--- config.mk ---
export PLATFORM = ihp-sg13g2
export DESIGN_NAME = mem_arbiter
export DESIGN_NICKNAME = d
export VERILOG_FILES = /design/src/rtl/mem_arbiter.sv
export SDC_FILE = /design/constraint.sdc
export NUM_CORES = 1
export LEC_CHECK = 0
export BUFFER_PORTS_ARGS = -buffer_cell sg13g2_buf_2
export CAP_MARGIN = 15
export CORE_MARGIN = 24
export CORE_UTILIZATION = 52
export DETAILED_ROUTE_END_ITERATION = 10
export PLACE_DENSITY = 0.85
export SETUP_SLACK_MARGIN = 0.5
export SLEW_MARGIN = 20
export SYNTH_ARGS = -nofsm -noshare
export SYNTH_HDL_FRONTEND = slang
export SYNTH_SLANG_ARGS = --single-unit
--- constraint.sdc ---
create_clock -name clk -period 2 [get_ports clk]
set_input_delay 0.3 -clock clk [delete_from_list [all_inputs] [get_ports clk]]
set_output_delay 0.3 -clock clk [all_outputs]
set_load 0.01 [all_outputs]
--- src/rtl/mem_arbiter.sv ---
// mem_arbiter: shares one memory port between the CPU control path and the
// debug/program-loader port. It grants one requester at a time, uses
// round-robin on contention, latches the winning request, and returns a
// one-cycle acknowledge with registered read data. A watchdog ends any
// transfer the memory never acknowledges and flags it with an error.
module mem_arbiter #(
    parameter int ADDR_W  = 32,
    parameter int DATA_W  = 32,
    parameter int TIMEOUT = 255
) (
    input  logic                clk,
    input  logic                rst,
    input  logic                cpuReq,
    input  logic                cpuWe,
    input  logic [ADDR_W-1:0]   cpuAddr,
    input  logic [DATA_W-1:0]   cpuWdata,
    input  logic [DATA_W/8-1:0] cpuBe,
    output logic                cpuAck,
    output logic                cpuErr,
    output logic [DATA_W-1:0]   cpuRdata,
    input  logic                dbgReq,
    input  logic                dbgWe,
    input  logic [ADDR_W-1:0]   dbgAddr,
    input  logic [DATA_W-1:0]   dbgWdata,
    input  logic [DATA_W/8-1:0] dbgBe,
    output logic                dbgAck,
    output logic                dbgErr,
    output logic [DATA_W-1:0]   dbgRdata,
    output logic                memReq,
    output logic                memWe,
    output logic [ADDR_W-1:0]   memAddr,
    output logic [DATA_W-1:0]   memWdata,
    output logic [DATA_W/8-1:0] memBe,
    input  logic [DATA_W-1:0]   memRdata,
    input  logic                memAck,
    output logic [1:0]          grant
);

    localparam int CNT_W = (TIMEOUT > 0) ? $clog2(TIMEOUT + 1) : 1;

    typedef enum logic [1:0] {
        IDLE    = 2'b00,
        GNT_CPU = 2'b01,
        GNT_DBG = 2'b10
    } state_t;

    state_t           state;
    logic             lastGrant;
    logic [CNT_W-1:0] wdogCnt;
    logic [CNT_W-1:0] cntNext;
    logic             timeoutHit;

    // The state encoding is the one-hot grant code, so grant comes straight off the state register
    assign grant = state;

    // Watchdog fires when the cycle now ending would be grant cycle number TIMEOUT
    always_comb begin
        cntNext    = wdogCnt + 1'b1;
        timeoutHit = 1'b0;
        if ((TIMEOUT != 0) && (cntNext == CNT_W'(TIMEOUT))) begin
            timeoutHit = 1'b1;
        end
    end

    // Arbitration FSM with latched request fields, watchdog and registered ack/err/rdata
    always_ff @(posedge clk or negedge rst) begin
        if (!rst) begin
            state     <= IDLE;
            lastGrant <= 1'b1;
            wdogCnt   <= '0;
            memReq    <= 1'b0;
            memWe     <= 1'b0;
            memAddr   <= '0;
            memWdata  <= '0;
            memBe     <= '0;
            cpuAck    <= 1'b0;
            cpuErr    <= 1'b0;
            cpuRdata  <= '0;
            dbgAck    <= 1'b0;
            dbgErr    <= 1'b0;
            dbgRdata  <= '0;
        end else begin
            cpuAck   <= 1'b0;
            cpuErr   <= 1'b0;
            cpuRdata <= '0;
            dbgAck   <= 1'b0;
            dbgErr   <= 1'b0;
            dbgRdata <= '0;
            case (state)
                IDLE: begin
                    wdogCnt <= '0;
                    if (cpuReq && (!dbgReq || lastGrant)) begin
                        state     <= GNT_CPU;
                        lastGrant <= 1'b0;
                        memReq    <= 1'b1;
                        memWe     <= cpuWe;
                        memAddr   <= cpuAddr;
                        memWdata  <= cpuWdata;
                        memBe     <= cpuBe;
                    end else if (dbgReq) begin
                        state     <= GNT_DBG;
                        lastGrant <= 1'b1;
                        memReq    <= 1'b1;
                        memWe     <= dbgWe;
                        memAddr   <= dbgAddr;
                        memWdata  <= dbgWdata;
                        memBe     <= dbgBe;
                    end
                end
                GNT_CPU, GNT_DBG: begin
                    if (memAck) begin
                        state   <= IDLE;
                        memReq  <= 1'b0;
                        wdogCnt <= '0;
                        if (state == GNT_CPU) begin
                            cpuAck   <= 1'b1;
                            cpuRdata <= memRdata;
                        end else begin
                            dbgAck   <= 1'b1;
                            dbgRdata <= memRdata;
                        end
                    end else if (timeoutHit) begin
                        state   <= IDLE;
                        memReq  <= 1'b0;
                        wdogCnt <= '0;
                        if (state == GNT_CPU) begin
                            cpuAck <= 1'b1;
                            cpuErr <= 1'b1;
                        end else begin
                            dbgAck <= 1'b1;
                            dbgErr <= 1'b1;
                        end
                    end else begin
                        wdogCnt <= cntNext;
                    end
                end
                default: begin
                    state  <= IDLE;
                    memReq <= 1'b0;
                end
            endcase
        end
    end

endmodule

==> results of run 1 <==
[stage by stage]
step                std cells  hold slack (ps)  utilization, %
finish                   1035             85.0            74.7
global route             1035             58.3            74.7
CTS                      1035             65.9            74.7
detailed placement        975              294            67.4
global placement          975              288            67.4
floorplan                 622              281               -
[final timing paths]
check | start | to | slack, ps | cells after the start
worst min-delay path | memRdata[28] | dbgRdata[28] | 90 | 2
worst max register to register | grant[1] | dbgRdata[10] | 620 | 6
worst min register to register | memAddr[18] | memAddr[18] | 300 | 2
min in group asynchronous | rst | dbgRdata[5] | 370 | 2
max in group asynchronous | rst | memWe | 1160 | 4
worst max-delay path | grant[1] | dbgRdata[10] | 620 | 6
[placed cells by master, fill, tap and decap left out, types with 6 or more instances in the layout]
cell	instances
buf_8	33
nand2_1	153
nand2b_1	6
inv_1	14
nand3_1	144
buf_16	16
o21ai_1	10
dfrbpq_1	149
buf_2	323
buf_1	78
and2_1	68
[layout make-up]
type / instances / area [um2]
Clock buffer: 49 / 1500
Multi-Input combinational cell: 421 / 3630
Timing Repair Buffer: 402 / 3510
Inverter: 3 / 16.3
Sequential cell: 149 / 7300
Fill cell: 870 / 5420
Clock inverter: 11 / 59.9
[metal layers]
layer	global-route usage (%)	vias up	routed length, um
Metal2	26.5	2749	16400
Metal1	-	3000	-
Metal3	18.5	151	15900
Metal5	0	-	6
Metal4	0.408	2	1080
[Yosys cell counts, types with 6 or more instances]
| cell | n |
|---|---|
| nand2_1 | 153 |
| dfrbpq_1 | 149 |
| nand3_1 | 144 |
| and2_1 | 68 |
| buf_2 | 19 |
| buf_8 | 12 |
| buf_1 | 11 |
| o21ai_1 | 10 |
| buf_4 | 6 |
| nand2b_1 | 6 |
[power breakdown]
group	internal, mW	total [mW]	switching (mW)
Sequential	5.31	5.59	0.282
Clock	2.39	3.44	1.05
Combinational	1.10	2.66	1.55
Total	8.80	11.7	2.89
[state kept, by name, indices dropped and copies added, names as in the netlist]
name       count
cpuErr         1
cpuRdata      32
dbgRdata      32
memBe          4
memAddr       32
dbgAck         1
memWe          1
lastGrant      1
grant          2
wdogCnt        8
memWdata      32
dbgErr         1
cpuAck         1
memReq         1
[kinds of logic (layout without fill, tap and decap cells)]
logic type	after synthesis	count (layout)	synth area share, %
simple gates	405	405	29.9
flops	149	149	62.9
buf+inv	52	465	5.89
compound gates	15	15	1.20
xor+xnor	1	1	0.125
[worst register-to-register path, stage by stage, from the launching register on]
cell      delay, ps
dfrbpq_1        240
buf_1           150
nand2b_1        150
nor2_2          230
buf_1           200
buf_1           180
and2_1          120
==> out/summary.txt, run 1 <==
status: finished, violations left
failing checks: fanout limit
CP max stage cell: dfrbpq_1
max-fanout violation count: 1
Ys Warns: 1
GPL Wtd Cong: 0.659
Sink Count: 149
Via density: 5.70
GR Overflow Total: 0
core region area: 21400 um2
final worst slack: 621 ps
H-tree levels: 5
top cells by area, synth: dfrbpq_1 (63%), nand3_1 (11%), nand2_1 (9.6%)
CTS Hold Bufs: 0
initial antenna violation count: 0
Worst Tran Pin Value: 363 ps
syn avg cell area: 18.7 um2
Post-Place Setup Slack: 594 ps
final WL: 33400 um
Relative slew margins: 85.5%
vias in the first global route: 5883
DP HPWL: 26400 um
Post-Syn Area: 11600 um2
Pre-antenna DRT Iters: 5
Setup CP Type: reg2reg
Setup-failing EPs final: 0
overall die area: 39000 um2
power density over cell area: 730 nW/um2
crit path capture type: flip-flop
largest net degree at the start of global routing: 17
fin crit share: 68.9%
post-route ant nets: 0
vias: 5902
first-pass GRT wire length: 47400 um
die width: 197 um
CP Max Fanout: 8
crit-path max cell delay: 240 ps
worst path bufs/invs: 3
synthesized net count: 797
chip height: 197 um
area growth from synthesis to layout: 38.0%
top cell type's share of synthesized area: 62.9%
CP most frequent cell: buf_1
WL per Instance: 32.3 um
Worst-path clk slew: 30 ps
Mapped Cells: 622
peak supply drop: 7.33 mV
Inserted Clock Buffers: 49
Final Cell Area: 16000 um2
min Tclk post-route: 1380 ps
fraction of layout cells with a size suffix above 1: 37.0%
CTS tree: built
setup tns final: 0 ps
I/O pin total: 315
num tapcells: 0
post-cts sizing count: 0
Crit path max-delay family: buffers and inverters
starting density of the core: 54.1%
GRT Overall Usage: 11.1%
placed inst area: 14400 um2
leakage: 484 nW
MaxCap Viol Count: 0
Seq/Total Area, Yosys: 62.9%
Hold Crit Class: in2reg
Seq cells post-synth: 149
Final nets: 1201
# DRC: 0
Hold Fails Final Rpt: 0
total power: 11.7 mW
Clock Skew: 6.36 ps
IO Port Bufs: 314
RSZ-0062 raised after global routing: false
area leader, netlist: dfrbpq_1
post-synthesis cell type count: 31
crit path cell chain: buf_1 > nand2b_1 > nor2_2 > buf_1 > buf_1 > and2_1
max-slew violations: 0
critical path required time: 2250 ps
Ant. Diodes: 0
top_reg_cell synth: dfrbpq_1
f_max: 725 MHz
Iter 0 DRT Violations: 312
Arr. time, crit path: 1630 ps
Post-CTS Setup Inserts: 0
FP Rows: 38
clock buffer depth: 3
clock insertion delay at the later pin of the skew report: 370 ps
CTS root buffer: buf_8
Startpoint Class: flip-flop
Power figures use the tool's default switching activity.
==> run 2: changes to the inputs <==
ABC_AREA = 1   (was unset)
CORE_UTILIZATION = 47   (was 52)
PLACE_DENSITY = 0.8   (was 0.85)
clock period = 1.4 ns   (was 2 ns; I/O delays follow)
==> out/summary.txt, run 2 <==
fillers: 837
most frequent cell after synthesis: dfrbpq_1
largest net degree at the start of global routing: 17
post-route ant nets: 0
peak supply drop: 22.2 mV
worst path bufs/invs: 4
first-pass GRT wire length: 45300 um
total power: 18.1 mW
starting density of the core: 48.0%
initial antenna violation count: 0
status: finished, violations left
CP most frequent cell: buf_8
GRT Overall Usage: 10.5%
CP max stage cell: dfrbpq_2
fin crit share: 77.3%
Critical Path Source: grant[0]
CP Max Fanout: 3
Pre-antenna DRT Iters: 4
core region area: 22100 um2
DP HPWL: 24200 um
commonest cells after routing, fill and taps aside: buf_2 (327), dfrbpq_1 (132), inv_1 (114), buf_8 (70), o21ai_1 (68)
setup tns final: 0 ps
Worst Tran Pin Value: 247 ps
area leader, netlist: dfrbpq_1
wl on Metal2: 17900 um
IO Port Bufs: 314
Via density: 5.61
Seq cells post-synth: 149
post-synthesis cell type count: 23
final WL: 34500 um
Post-Syn Area: 10600 um2
overall die area: 39400 um2
clock insertion delay at the later pin of the skew report: 360 ps
WL per Instance: 33.2 um
Final nets: 1204
CTS tree: built
reg2reg start: grant[0]
Arr. time, crit path: 870 ps
crit-path max cell delay: 190 ps
GPL Wtd Cong: 0.618
Setup CP Type: reg2out
Ys Warns: 1
Hold Crit Class: in2reg
crit path cell chain: buf_1 > buf_8 > buf_8 > buf_8
top cell type's share of synthesized area: 68.7%
Layout Utilization: 76.7%
Post-Place Cells: 918
FP Rows: 39
RSZ-0062 raised after global routing: true
Final Instance Count excl. Fillers: 1039
Inserted Clock Buffers: 49
area growth from synthesis to layout: 59.8%
top cells by area, synth: dfrbpq_1 (69%), a22oi_1 (6.8%), o21ai_1 (5.8%)
I/O pin total: 315
Sink Count: 149
Synth top cells by count: dfrbpq_1 (149), inv_1 (104), nor2_1 (72)
min-delay src: memRdata[7]
Crit path max-delay family: buffers and inverters
Hold Fails Final Rpt: 0
max-fanout violation count: 1
clock buffer depth: 3
failing checks: fanout limit
Clock Skew: 7.72 ps
syn avg cell area: 19.2 um2
Ant. Diodes: 0
CTS root buffer: buf_8
critical path required time: 1190 ps
vias in the first global route: 5730
min Tclk post-route: 1080 ps
die width: 198 um
Worst-path clk slew: 30 ps
Startpoint Class: flip-flop
leakage: 507 nW
top_reg_cell synth: dfrbpq_1
crit path capture type: output pin
f_max: 924 MHz
Mapped Cells: 555
DR WL Metal3: 15400 um
commonest non-fill, non-tap cell in the layout: buf_2
MaxCap Viol Count: 0
power density over cell area: 1060 nW/um2
fraction of layout cells with a size suffix above 1: 47.8%
H-tree levels: 5
WL Metal4: 1100 um
# DRC: 0
GR Overflow Total: 0
Relative slew margins: 90.1%
vias: 5825
num tapcells: 0
chip height: 198 um
Iter 0 DRT Violations: 357
Seq/Total Area, Yosys: 68.7%
max-slew violations: 0
Setup-failing EPs final: 0
synthesized net count: 730
run 2: cell types whose count changed in the layout (fill, tap and decap cells not counted), sizes merged, moves of 10 or more:
cell,previous run,this run
nand2,154,29
inv,14,119
nand3,144,12
nor2,6,76
buf,451,491
dlygate4sd3,0,10
a22oi,0,67
and2,68,1
o21ai,10,68
run 2: logic make-up after synthesis:
kind of cell	Yosys count	share of synthesized area, %
DFF	149	68.7
and+or+nand+nor	122	8.96
buffers and inverters	136	8.30
xor gates and xnor gates	5	0.683
AOI/OAI and AO/OA	143	13.4
run 2: final cells by class:
class	count	area, um2	share of cell area [%]
multi-input combinational	270	2600	15.3
clock inverter	11	59.9	0.352
clock buffer	50	1510	8.90
sequential	149	7330	43.1
timing repair buffer	451	4890	28.8
inverter	108	604	3.56
run 2: path summary, 6_finish.rpt:
| path | end | slack (ps) | cells after the start |
|---|---|---|---|
| max in group asynchronous | dbgRdata[28] | 760 | 3 |
| setup reg to reg | dbgRdata[22] | 320 | 8 |
| min in group asynchronous | grant[0] | 240 | 2 |
| hold / removal | dbgRdata[7] | 10 | 3 |
| hold reg to reg | memReq | 310 | 2 |
| setup / recovery | grant[0] | 320 | 4 |
run 2: timing repair:
action,CTS,global route
setup endpoints to repair,132,154
resized for setup,79,90
pin swaps,15,23
hold buffers,10,0
setup buffers,25,25
endpoints found under the hold margin,17,0
run 2: worst reg2reg max path: cells and delay by family, from the launching register on:
kind | cells | stage delay [ps]
buffers and inverters | 5 | 460
flip-flops | 1 | 190
AND/OR/NAND/NOR | 3 | 310
run 2: power breakdown:
group	internal (mW)	total (mW)	switching, mW
clock network	3.42	4.97	1.55
logic	2.65	5.02	2.37
registers	7.65	8.08	0.436
total	13.7	18.1	4.35
run 2: metal layers:
metal / track usage, % / vias up / part of all wire [%]
Metal1: - / 2894 / -
Metal2: 25.5 / 2757 / 52
Metal3: 17.3 / 174 / 45
Metal4: 0.147 / 0 / 3.2
Metal5: 0 / - / 0
run 2: per-stage QoR:
step | area, um2 | setup WS (ps) | hold WS, ps
finish | 17000 | 318 | 11.2
global route | 17000 | 277 | 3.97
CTS | 16300 | 353 | 1.84
detailed placement | 13800 | 162 | 301
global placement | 13800 | 225 | 286
floorplan | 10600 | 494 | 266
